$ cat src/rtl/prog_clock_divider_pkg.sv
// prog_clock_divider_pkg
// Shared constants and helpers for the programmable clock divider.
//   DIV_DEFAULT : half-period loaded into every channel at reset
//   clamp_div   : maps a requested half-period of 0 to 1 (0 is not a
//                 meaningful divisor; 1 gives clk/2)
package prog_clock_divider_pkg;

    localparam int unsigned DIV_DEFAULT = 16;

    function automatic int unsigned clamp_div(input int unsigned d);
        return (d == 0) ? 1 : d;
    endfunction

endpackage

$ cat src/rtl/prog_clock_divider_channel.sv
// divider_channel
// One channel of the programmable divider: 50%-duty output with period
// 2*active_div, a one-cycle tick on every toggle, and a shadow divisor
// that is only applied at the end of a full period (high->low toggle)
// or on sync, so a ratio change never produces a runt pulse.
// Ports:
//   clk, rst      : clock, asynchronous active-high reset
//   en            : count enable (low freezes count/out, tick forced low)
//   sync          : restart at out=0, count=0; applies any new divisor
//   load          : capture div_in (clamped) into the shadow register
//   div_in        : requested half-period
//   out, tick     : divided clock and toggle strobe (registered)
//   pending       : shadow value waiting to be applied
module divider_channel
    import prog_clock_divider_pkg::*;
#(
    parameter int BITS        = 8,
    parameter int DEFAULT_DIV = 16
) (
    input  logic            clk,
    input  logic            rst,
    input  logic            en,
    input  logic            sync,
    input  logic            load,
    input  logic [BITS-1:0] div_in,
    output logic            out,
    output logic            tick,
    output logic            pending
);

    logic [BITS-1:0] count_reg, count_next;
    logic [BITS-1:0] active_div_reg, active_div_next;
    logic [BITS-1:0] shadow_reg, shadow_next;
    logic            pending_reg, pending_next;
    logic            out_reg, out_next;
    logic            tick_reg, tick_next;

    logic [BITS-1:0] div_clamped;
    logic            boundary;

    assign div_clamped = BITS'(clamp_div(32'(div_in)));
    assign boundary    = (count_reg == active_div_reg - BITS'(1));

    always_comb begin
        count_next      = count_reg;
        active_div_next = active_div_reg;
        shadow_next     = shadow_reg;
        pending_next    = pending_reg;
        out_next        = out_reg;
        tick_next       = 1'b0;

        if (sync) begin
            count_next = '0;
            out_next   = 1'b0;
            // A load in the sync cycle is newer than any waiting shadow.
            if (load) begin
                active_div_next = div_clamped;
                pending_next    = 1'b0;
            end else if (pending_reg) begin
                active_div_next = shadow_reg;
                pending_next    = 1'b0;
            end
        end else if (en) begin
            if (boundary) begin
                count_next = '0;
                out_next   = ~out_reg;
                tick_next  = 1'b1;
                // Only a high->low toggle closes a full period.
                if (out_reg && pending_reg) begin
                    active_div_next = shadow_reg;
                    pending_next    = 1'b0;
                end
            end else begin
                count_next = count_reg + BITS'(1);
            end
        end

        // Capture after the boundary decision so a colliding load stays
        // pending for the next period instead of being applied now.
        if (load) begin
            shadow_next = div_clamped;
            if (!sync) begin
                pending_next = 1'b1;
            end
        end
    end

    always_ff @(posedge clk or posedge rst) begin
        if (rst) begin
            count_reg      <= '0;
            active_div_reg <= BITS'(DEFAULT_DIV);
            shadow_reg     <= '0;
            pending_reg    <= 1'b0;
            out_reg        <= 1'b0;
            tick_reg       <= 1'b0;
        end else begin
            count_reg      <= count_next;
            active_div_reg <= active_div_next;
            shadow_reg     <= shadow_next;
            pending_reg    <= pending_next;
            out_reg        <= out_next;
            tick_reg       <= tick_next;
        end
    end

    assign out     = out_reg;
    assign tick    = tick_reg;
    assign pending = pending_reg;

endmodule

$ cat src/rtl/prog_clock_divider.sv
// prog_clock_divider
// Multi-channel runtime-programmable clock divider. Each channel makes a
// 50%-duty clock with period 2*DIV and a tick on every toggle; DIV is
// reloaded through a per-channel shadow register. A global sync restarts
// all channels phase-aligned.
// Ports:
//   clk, rst : clock, asynchronous active-high reset
//   en       : global count enable
//   sync     : aligned restart of all channels
//   load     : per-channel capture strobe for div_in
//   div_in   : new half-period, shared by all channels
//   out      : divided clocks
//   tick     : one-cycle pulse when the matching out toggles
//   pending  : a shadow divisor is waiting to be applied
module prog_clock_divider
    import prog_clock_divider_pkg::*;
#(
    parameter int BITS        = 8,
    parameter int CHANNELS    = 2,
    parameter int DEFAULT_DIV = DIV_DEFAULT
) (
    input  logic                clk,
    input  logic                rst,
    input  logic                en,
    input  logic                sync,
    input  logic [CHANNELS-1:0] load,
    input  logic [BITS-1:0]     div_in,
    output logic [CHANNELS-1:0] out,
    output logic [CHANNELS-1:0] tick,
    output logic [CHANNELS-1:0] pending
);

    generate
        for (genvar gi = 0; gi < CHANNELS; gi++) begin : g_chan
            divider_channel #(
                .BITS        (BITS),
                .DEFAULT_DIV (DEFAULT_DIV)
            ) u_chan (
                .clk     (clk),
                .rst     (rst),
                .en      (en),
                .sync    (sync),
                .load    (load[gi]),
                .div_in  (div_in),
                .out     (out[gi]),
                .tick    (tick[gi]),
                .pending (pending[gi])
            );
        end
    endgenerate

endmodule
$ cat config.mk
export PLATFORM = asap7
export DESIGN_NAME = prog_clock_divider
export DESIGN_NICKNAME = d
export VERILOG_FILES = /design/src/rtl/prog_clock_divider_pkg.sv /design/src/rtl/prog_clock_divider_channel.sv /design/src/rtl/prog_clock_divider.sv
export SDC_FILE = /design/constraint.sdc
export NUM_CORES = 1
export LEC_CHECK = 0
export BUFFER_PORTS_ARGS = -buffer_cell BUFx4_ASAP7_75t_R
export CORE_MARGIN = 0.5
export CORE_UTILIZATION = 48
export CORNER = TC
export DETAILED_ROUTE_END_ITERATION = 6
export HOLD_SLACK_MARGIN = 10.0
export PLACE_DENSITY = 0.67
export SLEW_MARGIN = 5
export SYNTH_ARGS = -nofsm -noshare
export SYNTH_HDL_FRONTEND = slang
export SYNTH_HIERARCHICAL = 1
export SYNTH_MINIMUM_KEEP_SIZE = 0
export SYNTH_SLANG_ARGS = --single-unit
$ cat constraint.sdc
# times in ps, capacitances in fF
create_clock -name clk -period 710 [get_ports clk]
set_clock_uncertainty 20 [all_clocks]
set_input_delay 106.5 -clock clk [delete_from_list [all_inputs] [get_ports clk]]
set_output_delay 106.5 -clock clk [all_outputs]
set_load 0.5 [all_outputs]
==> results.cfg, run 1 <==
[run_status]
run_status = finished, final reports clean

[yosys]
synth_top_cells_by_area = DFFASRHQNx1 36%, NAND2x1 9.2%, OA21x2 8.2%, XOR2x2 3.9%, OR3x1 3.7%
synth.top_cell.area_share = 0.358
syn_inst = 408
yosysWarningCount = 34
post_synth_instance_area_um2 = 57.1
yosysMostFrequentCell = NAND2x1
share_of_the_yosys_chip_area_belonging_to_registers = 0.358
synth-seq-cells = 54
yosysUniqueCellTypes = 34
asyncSetResetFlopFracSynth = 1.00
mean_area_per_synthesized_cell_um2 = 0.140
commonest_cells_in_the_synthesized_netlist = 60 x NAND2x1, 54 x DFFASRHQNx1, 46 x OA21x2, 28 x INVx1, 24 x OR3x1
dominantRegCellSynth = DFFASRHQNx1
post-synth-top-area-cell = DFFASRHQNx1

[cts]
post_cts_gate_resize_count = 0
cts_max_level = 2
clk-insertion-delay-late_ps = 60
clock_tree_from_tritoncts = built
cts_post_setup_buffers_inserted = 0
numCtsBuffers = 5
cts.reportedPaths.clkPinSlew_ps = 30
clockBufferDepth = 2
ctsHoldBuffers = 0
cts.root.buffer_cell = BUFx4
cts_num_sinks = 54

[finish]
stdcell_count = 546
syn2layout_area_growth_pct = 8.99
post-route-cell-area_um2 = 62.3
regArea_um2 = 20.5
multi_input_area_um2 = 32.8
fillers = 651
final_net_count = 480
antennaDiodeCount = 0
share_of_post_route_cells_with_drive_strength_above_1 = 0.348

[worst_setup_path]
critPathMostFrequentCell = OA21x2
crit_path_max_incr_delay_ps = 79
rr_startpoint = g_chan[0].u_chan/active_div_reg[0]$_DFFE_PP0P_
cp_data_required_time_ps = 734
crit_path_cell_trace = BUFx4, INVx1, AO22x2, AO21x1, OA21x2, OA21x2, OA211x2
register_to_register_path_depth = 6
r2r_end = g_chan[0].u_chan/count_reg[1]$_DFFE_PP0P_
worstPathMaxFanout = 20
timing.critical_path.from = sync
critPathArrivalTime_ps = 403
slowest_stage = INVx1
endpoint_kind = flop
cp_num_buf_inv = 2
element_type_at_the_critical_path_start = input port
worst_setup_path_end = g_chan[1].u_chan/active_div_reg[4]$_DFFE_PP1P_
crit_cells = 7
family_with_the_most_delay_on_the_worst_path = compound AO/OA/AOI/OAI gates
path_class = in2reg
r2r_setup_slack_ps = 366

[die]
die_area_um2 = 142
standard_cell_row_count = 40
boundaryPins = 20
initial_utilization = 0.487
chipHeight_um = 11.9
placeableCoreArea_um2 = 117
fp.dieW_um = 11.9

[place]
numPortBuffers = 19
post-place-cells = 539
detailed_place_hpwl_um = 670
detailedPlace.worstSlack_ps = 270
place_area_um2 = 61.3
gpl.final_weighted_congestion = 0.519

[sta]
period_needed_ps = 380
report.final.setup_viol = 0
timing.setup.tns_ps = 0
tightestPinTransition_ps = 164
timing.final.max_slew_violations = 0
rsz0062_at_grt = false
final_cycle_share = 0.535
max_freq_ghz = 2.63
worst_slew_margin_rel = 0.487
count_of_final_hold_check_violations = 0
fin_ws_ps = 330

[flow_run]
maxCapViolCount = 0

[global_route]
busiest_layer = M2
grt_max_degree = 28
grt_util_all_layers = 0.0858
grt_overflow = 0
global_route.usage.m4 = 0.0159
global_route.usage.m3 = 0.166
grt_first_pass_wirelength_mm = 1.57
globalRoutem2Util = 0.225
grt_pass1_vias = 3384

[detailed_routing]
m3_wirelength_um = 459
dr.pass1.iters = 3
m4WireLength_um = 61
avgRoutedWirePerCell_um = 1.73
m2Wirelength_um = 412
detail_route.drc_violations = 0
postRouteWirelength_um = 943
vias = 3745
ant_nets = 0
detail_route.vias_per_cell = 6.86
drtIter0Drc = 110

[pwr]
power-per-cell-area_nw_per_um2 = 4930
ir_drop_worst_vdd_v = 0.00188
p_leak_nw = 42.8

[hold_path]
timing.hold.worst.start = g_chan[0].u_chan/shadow_reg[0]$_DFFE_PP0P_
holdCritPathClass = reg2reg
-- cell type report --
class | count | area share
Inverter | 28 | 0.0197
Tie cell | 54 | 0.0379
Clock buffer | 7 | 0.0148
Multi-Input combinational cell | 302 | 0.527
Tap cell | 80 | 0.0375
Timing Repair Buffer | 21 | 0.0340
Sequential cell | 54 | 0.329
-- stage by stage --
step | utilization | hold slack [ps] | total power, mW
3_3_place_gp | 0.523 | 35.6 | 0.254
4_1_cts | 0.531 | 35.8 | 0.307
5_1_grt | 0.531 | 36.5 | 0.318
6_report | 0.531 | 35.9 | 0.307
2_1_floorplan | - | 34.1 | 0.256
3_5_place_dp | 0.523 | 37.1 | 0.255
-- worst min-delay path by stage --
stage | to | slack, ps | cells after the start
after floorplan | g_chan[0].u_chan/shadow_reg[0]$_DFFE_PP0P_ | 34 | 1
after global placement | g_chan[0].u_chan/shadow_reg[0]$_DFFE_PP0P_ | 36 | 1
after detailed placement | g_chan[0].u_chan/shadow_reg[0]$_DFFE_PP0P_ | 37 | 1
after CTS | g_chan[0].u_chan/shadow_reg[0]$_DFFE_PP0P_ | 36 | 1
after global routing | g_chan[0].u_chan/shadow_reg[0]$_DFFE_PP0P_ | 37 | 1
final | g_chan[0].u_chan/shadow_reg[0]$_DFFE_PP0P_ | 36 | 1
-- layer usage --
layer / up-vias / share of wire
M4: 7 / 0.065
M2: 2135 / 0.44
M7: - / 0
M3: 160 / 0.49
M5: 0 / 0.011
M1: 1443 / -
M6: 0 / 0
-- cells in the final DEF (no fill, tap or decap) --
master | netlist | final
XOR2x2 | 14 | 14
AO221x1 | 2 | 2
OA21x2 | 46 | 46
AO22x2 | 2 | 2
AND5x2 | 2 | 2
BUFx3 | 2 | 2
BUFx10 | 0 | 2
OR2x2 | 14 | 14
AOI21x1 | 4 | 4
AND4x1 | 6 | 6
AOI22x1 | 2 | 2
XOR2x1 | 2 | 2
XNOR2x2 | 12 | 12
BUFx4 | 0 | 24
AND3x1 | 18 | 18
AND3x2 | 2 | 2
DFFASRHQNx1 | 54 | 54
AO21x1 | 18 | 18
NOR3x1 | 4 | 4
NOR2x1 | 6 | 6
TIEHIx1 | 2 | 54
OAI21x1 | 6 | 6
AO211x2 | 2 | 2
NAND3x2 | 2 | 2
AND2x2 | 14 | 14
OR3x1 | 24 | 24
AND2x4 | 8 | 8
OR4x1 | 10 | 10
XNOR2x1 | 2 | 2
AO22x1 | 2 | 2
AOI211x1 | 2 | 2
NAND2x1 | 60 | 60
OA211x2 | 16 | 16
INVx1 | 28 | 28
-- cell families after synthesis --
kind of cell	after synthesis	synth area share
other	2	0.00153
xor gates and xnor gates	30	0.0852
buffers and inverters	50	0.0653
and+or+nand+nor	170	0.292
DFF	54	0.358
AOI/OAI and AO/OA	102	0.197
-- worst register-to-register path, stage delays in order, from the launching register on --
cell	delay, ps
DFFASRHQNx1	95
AND4x1	46
XNOR2x2	37
OA21x2	22
NAND3x2	32
OA21x2	46
AND3x1	31
-- report_power, final --
| group | switching (mW) | internal [mW] |
|---|---|---|
| sequential | 0.0212 | 0.0792 |
| clock | 0.0287 | 0.0247 |
| combinational | 0.0706 | 0.0825 |
Power figures use the tool's default switching activity.
==> inputs of run 2 (changes only) <==
PLACE_DENSITY = 0.69   (was 0.67)
clock period = 320 ps   (was 710 ps; I/O delays follow)
==> run 2 against run 1 <==
Compared with the run above:
- first-iteration DRC count is 8.2% higher
- wire length is 8.4% higher
- register-to-register slack worse by 360 ps
- non-clock buffer count is 49 higher
- critical path type is now reg2reg
- largest cell class unchanged
==> results.cfg, run 2 (same netlist as run 1, synthesis figures left out) <==
[run_status]
run_status = finished, final reports clean

[die]
standard_cell_row_count = 40
placeableCoreArea_um2 = 117
chipHeight_um = 11.9
die_area_um2 = 142
boundaryPins = 20
fp.dieW_um = 11.9
initial_utilization = 0.487

[pwr]
p_leak_nw = 51.4
ir_drop_worst_vdd_v = 0.00395
p_int_mw = 0.466
netSwitchingPower_mw = 0.285
fin_total_pwr_mw = 0.752
power-per-cell-area_nw_per_um2 = 11200
power_switching_share = 0.380
pwr-share-clk = 0.165
pwr-share-comb = 0.564
power.share.sequential = 0.272

[global_route]
grt_first_pass_wirelength_mm = 1.69
grt_pass1_vias = 3708
grt_max_degree = 20
grt_overflow = 0
grt_util_all_layers = 0.0922

[detailed_routing]
m4WireLength_um = 70
drtIter0Drc = 119
m3_wirelength_um = 533
postRouteWirelength_mm = 1.02
detail_route.vias_per_cell = 6.68
dr.pass1.iters = 3
avgRoutedWirePerCell_um = 1.71
detail_route.drc_violations = 0
ant_nets = 0
m2Wirelength_um = 406
vias = 3992

[finish]
layout.cells.most_common_list = 58 x NAND2x1, 54 x DFFASRHQNx1, 54 x TIEHIx1, 46 x OA21x2, 34 x BUFx3
layout_commonest_cell = NAND2x1
final_net_count = 531
share_of_post_route_cells_with_drive_strength_above_1 = 0.421
fillers = 633
antennaDiodeCount = 0
post-route-cell-area_um2 = 67.2
syn2layout_area_growth_pct = 17.7

[place]
place_area_um2 = 64.1
gpl.final_weighted_congestion = 0.555
detailed_place_hpwl_um = 736
numPortBuffers = 19

[sta]
max_freq_ghz = 3.14
whs_ps = 11.5
count_of_final_hold_check_violations = 0
worst_slew_margin_rel = 0.597
final_cycle_share = 0.995
report.final.setup_viol = 0
timing.final.max_slew_violations = 0
tightestPinTransition_ps = 129
period_needed_ps = 318
rsz0062_at_grt = true

[cts]
cts.root.buffer_cell = BUFx4
numCtsBuffers = 5
clock_tree_from_tritoncts = built
cts.reportedPaths.clkPinSlew_ps = 30
clockBufferDepth = 2
cts_num_sinks = 54
clk-insertion-delay-late_ps = 60
cts_max_level = 2

[worst_setup_path]
path_class = reg2reg
element_type_at_the_critical_path_start = flop
cp_data_required_time_ps = 358
endpoint_kind = flop
critPathArrivalTime_ps = 357
worstPathMaxFanout = 6

[hold_path]
holdCritPathClass = in2async

[flow_run]
maxCapViolCount = 0
==> run 2: changes by cell type in the layout (fill, tap and decap cells not counted) <==
cell,change
NAND2x1,-2
OR3x2,+2
BUFx6f,+6
BUFx3,+32
AND2x2,+1
BUFx8,+3
NAND2x2,+2
OR3x1,-2
AND2x4,+1
BUFx2,+11
BUFx10,-2
==> run 2: metal layers <==
| metal | up-vias | GRT usage | share of wire |
|---|---|---|---|
| M2 | 2256 | 0.217 | 0.40 |
| M7 | - | 0 | 0 |
| M4 | 11 | 0.0168 | 0.068 |
| M1 | 1549 | - | - |
| M5 | 0 | 0.0164 | 0.012 |
| M6 | 0 | 0 | 0 |
| M3 | 176 | 0.198 | 0.52 |
==> run 2: final timing paths <==
path	start	to	slack, ps	cells after the start
worst min register to register	g_chan[1].u_chan/shadow_reg[0]$_DFFE_PP0P_	g_chan[1].u_chan/shadow_reg[0]$_DFFE_PP0P_	35	1
max in group asynchronous	rst	g_chan[0].u_chan/shadow_reg[6]$_DFFE_PP0P_	186	4
worst min-delay path	rst	g_chan[0].u_chan/tick$_DFF_PP0_	11	3
worst max-delay path	g_chan[1].u_chan/active_div_reg[3]$_DFFE_PP0P_	g_chan[1].u_chan/pending$_DFF_PP0_	2	6
worst max register to register	g_chan[1].u_chan/active_div_reg[3]$_DFFE_PP0P_	g_chan[1].u_chan/pending$_DFF_PP0_	2	6
min in group clk	div_in[0]	g_chan[0].u_chan/shadow_reg[0]$_DFFE_PP0P_	15	4
==> run 2: what timing repair did <==
item,4_1_cts,5_1_grt
hold endpoints to repair,40,0
hold buffers,11,0
endpoints found under the setup margin,15,18
setup buffers,4,4
cloned,0,2
pin swaps,4,12
resized for setup,2,3
==> run 2: cell type report <==
type / instances / area (um^2) / area share
clock buffer: 8 / 1.04 / 0.0154
sequential: 54 / 20.5 / 0.304
multi-input combinational: 304 / 33.2 / 0.494
tie: 54 / 2.36 / 0.0351
inverter: 28 / 1.22 / 0.0182
timing repair buffer: 70 / 6.59 / 0.0980
tap: 80 / 2.33 / 0.0347
==> run 2: power groups by stage <==
stage / Sequential, mW / Combinational, mW / Clock [mW]
5_1_grt: 0.206 / 0.440 / 0.130
3_5_place_dp: 0.213 / 0.384 / 0
6_report: 0.204 / 0.424 / 0.124
4_1_cts: 0.204 / 0.405 / 0.125
3_3_place_gp: 0.212 / 0.379 / 0
2_1_floorplan: 0.205 / 0.363 / 0
==> run 2: critical path, cell delays in order, from the launching register on <==
cell	delay (ps)
DFFASRHQNx1	84
AND5x2	47
AND2x4	21
OR3x2	41
AND2x4	29
OR4x1	37
OA211x2	37
==> run 2: metrics by stage <==
| step | setup WS (ps) | TNS [ps] | std cells | util |
|---|---|---|---|---|
| floorplan | 19.0 | 0 | 460 | - |
| global placement | 1.59 | 0 | 569 | 0.547 |
| detailed placement | -0.603 | -0.646 | 569 | 0.547 |
| CTS | 0.468 | 0 | 592 | 0.568 |
| global route | -3.57 | -5.91 | 598 | 0.574 |
| finish | 1.60 | 0 | 598 | 0.574 |
==> inputs of run 3 (changes only) <==
CORE_ASPECT_RATIO = 0.6   (was not set)
==> run 3 against run 2 <==
Compared with the run above:
- the run now ends with setup timing unresolved
- clock-buffer cell count shrank 2
- setup slack got worse by 13 ps
- flip-flop and latch count is the same
- via count grew 2.0%
- first-iteration DRC count decreased by 54%
- worst hold slack improved by 2.5 ps
- critical endpoint is now g_chan[1].u_chan/active_div_reg[2]$_DFFE_PP0P_
==> results.cfg, run 3 (same netlist as run 1, synthesis figures left out) <==
[run_status]
run_status = complete, but fails checks
violations_in_the_final_reports = setup timing

[worst_setup_path]
cp_data_required_time_ps = 359
endpoint_kind = flop
element_type_at_the_critical_path_start = flop
path_class = reg2reg
critPathArrivalTime_ps = 370
worstPathMaxFanout = 5

[detailed_routing]
detail_route.vias_per_cell = 6.93
detail_route.drc_violations = 0
postRouteWirelength_mm = 1.09
ant_nets = 0
dr.pass1.iters = 2
vias = 4072
drtIter0Drc = 55
avgRoutedWirePerCell_um = 1.86

[pwr]
power_switching_share = 0.393
p_leak_nw = 53.1
fin_total_pwr_mw = 0.750
p_int_mw = 0.455
ir_drop_worst_vdd_v = 0.00299
power.share.sequential = 0.270
power-per-cell-area_nw_per_um2 = 11100
netSwitchingPower_mw = 0.295
pwr-share-comb = 0.584
pwr-share-clk = 0.146

[finish]
stdcell_count = 588
share_of_post_route_cells_with_drive_strength_above_1 = 0.430
utilization_of_the_core_after_routing = 0.574
multi_input_area_um2 = 33.3
layout_commonest_cell = NAND2x1
fillers = 608
regArea_um2 = 20.5
post-route-cell-area_um2 = 67.5
syn2layout_area_growth_pct = 18.1
layout.cells.most_common_list = 58 x NAND2x1, 54 x DFFASRHQNx1, 54 x TIEHIx1, 46 x OA21x2, 39 x BUFx3
final_net_count = 539
antennaDiodeCount = 0

[global_route]
grt_first_pass_wirelength_mm = 1.70
busiest_layer = M2
global_route.usage.m4 = 0.0202
grt_util_all_layers = 0.0929
grt_max_degree = 28
grt_overflow = 0
grt_pass1_vias = 3582
global_route.usage.m3 = 0.169
globalRoutem2Util = 0.255

[place]
post-place-cells = 553
gpl.final_weighted_congestion = 0.566
numPortBuffers = 19
place_area_um2 = 63.6
detailed_place_hpwl_um = 758

[die]
die_area_um2 = 143
chipHeight_um = 9.45
initial_utilization = 0.486
standard_cell_row_count = 31
boundaryPins = 20
placeableCoreArea_um2 = 118
fp.dieW_um = 15.1

[cts]
cts.reportedPaths.clkPinSlew_ps = 32
clockBufferDepth = 2
clock_tree_from_tritoncts = built
cts_num_sinks = 54
cts.root.buffer_cell = BUFx4
cts_max_level = 2
numCtsBuffers = 5
clk-insertion-delay-late_ps = 60

[sta]
rsz0062_at_grt = true
period_needed_ps = 331
final_cycle_share = 1.03
report.final.setup_viol = 15
max_freq_ghz = 3.02
fin_ws_ps = -11.2
tightestPinTransition_ps = 132
timing.setup.tns_ps = -58.5
timing.final.max_slew_violations = 0
worst_slew_margin_rel = 0.588
count_of_final_hold_check_violations = 0

[flow_run]
maxCapViolCount = 0

[hold_path]
holdCritPathClass = in2reg
-- run 3: cell count changes in the layout (fill, tap and decap cells not counted) --
cell    before  now
AND3x4       0    1
BUFx3       34   39
BUFx6f       6    9
BUFx8        3    1
AND3x2       2    1
INVx3        0    2
-- run 3: power by group through the flow --
stage / combinational (mW) / clock (mW) / sequential, mW
2_1_floorplan: 0.363 / 0 / 0.205
3_3_place_gp: 0.382 / 0 / 0.212
3_5_place_dp: 0.386 / 0 / 0.213
4_1_cts: 0.412 / 0.111 / 0.203
5_1_grt: 0.455 / 0.115 / 0.204
6_report: 0.438 / 0.110 / 0.202
-- run 3: worst paths after layout --
path / startpoint / to / slack [ps] / depth (start not counted)
max reg2reg: g_chan[1].u_chan/active_div_reg[0]$_DFFE_PP0P_ / g_chan[1].u_chan/active_div_reg[2]$_DFFE_PP0P_ / -11 / 10
max: g_chan[1].u_chan/active_div_reg[0]$_DFFE_PP0P_ / g_chan[1].u_chan/active_div_reg[2]$_DFFE_PP0P_ / -11 / 10
min: div_in[1] / g_chan[0].u_chan/shadow_reg[1]$_DFFE_PP0P_ / 14 / 3
min in group asynchronous: rst / g_chan[0].u_chan/count_reg[0]$_DFFE_PP0P_ / 18 / 3
min reg2reg: g_chan[0].u_chan/shadow_reg[0]$_DFFE_PP0P_ / g_chan[0].u_chan/shadow_reg[0]$_DFFE_PP0P_ / 34 / 1
max in group asynchronous: rst / g_chan[0].u_chan/out$_DFFE_PP0P_ / 178 / 4
-- run 3: worst max-delay path: stages (launching register included) --
cell	delay [ps]
DFFASRHQNx1	79
BUFx6f	29
BUFx6f	18
AOI21x1	10
AND3x1	26
AO211x2	29
NAND3x2	14
BUFx6f	21
BUFx6f	18
OR3x1	27
OA211x2	35
-- run 3: metal layers --
layer | vias up | wire length [um]
M1 | 1564 | -
M2 | 2290 | 502
M3 | 208 | 485
M4 | 10 | 96
M5 | 0 | 7
M6 | 0 | 0
M7 | - | 0
-- run 3: repair_timing --
| item | CTS | global route |
|---|---|---|
| endpoints found under the setup margin | 24 | 27 |
| hold endpoints to repair | 58 | 0 |
| cloned | 0 | 2 |
| setup buffers | 6 | 8 |
| gates resized for setup | 2 | 12 |
| hold buffers | 11 | 0 |
| pin swaps | 0 | 32 |
-- run 3: area by class of cell --
cell class | count | area share
clock buffers | 6 | 0.0102
flip-flops and latches | 54 | 0.303
tie cells | 54 | 0.0350
repair buffers | 78 | 0.111
inverters | 28 | 0.0182
well taps | 62 | 0.0268
clock inverters | 2 | 0.00216
multi-input cells | 304 | 0.494
-- run 3: stage by stage --
step | hold slack, ps | setup slack [ps]
after global routing | 11.6 | -16.7
after CTS | 13.0 | -5.52
after floorplan | 34.1 | 19.0
final | 14.0 | -11.2
after detailed placement | 36.6 | -13.6
after global placement | 35.4 | -12.8
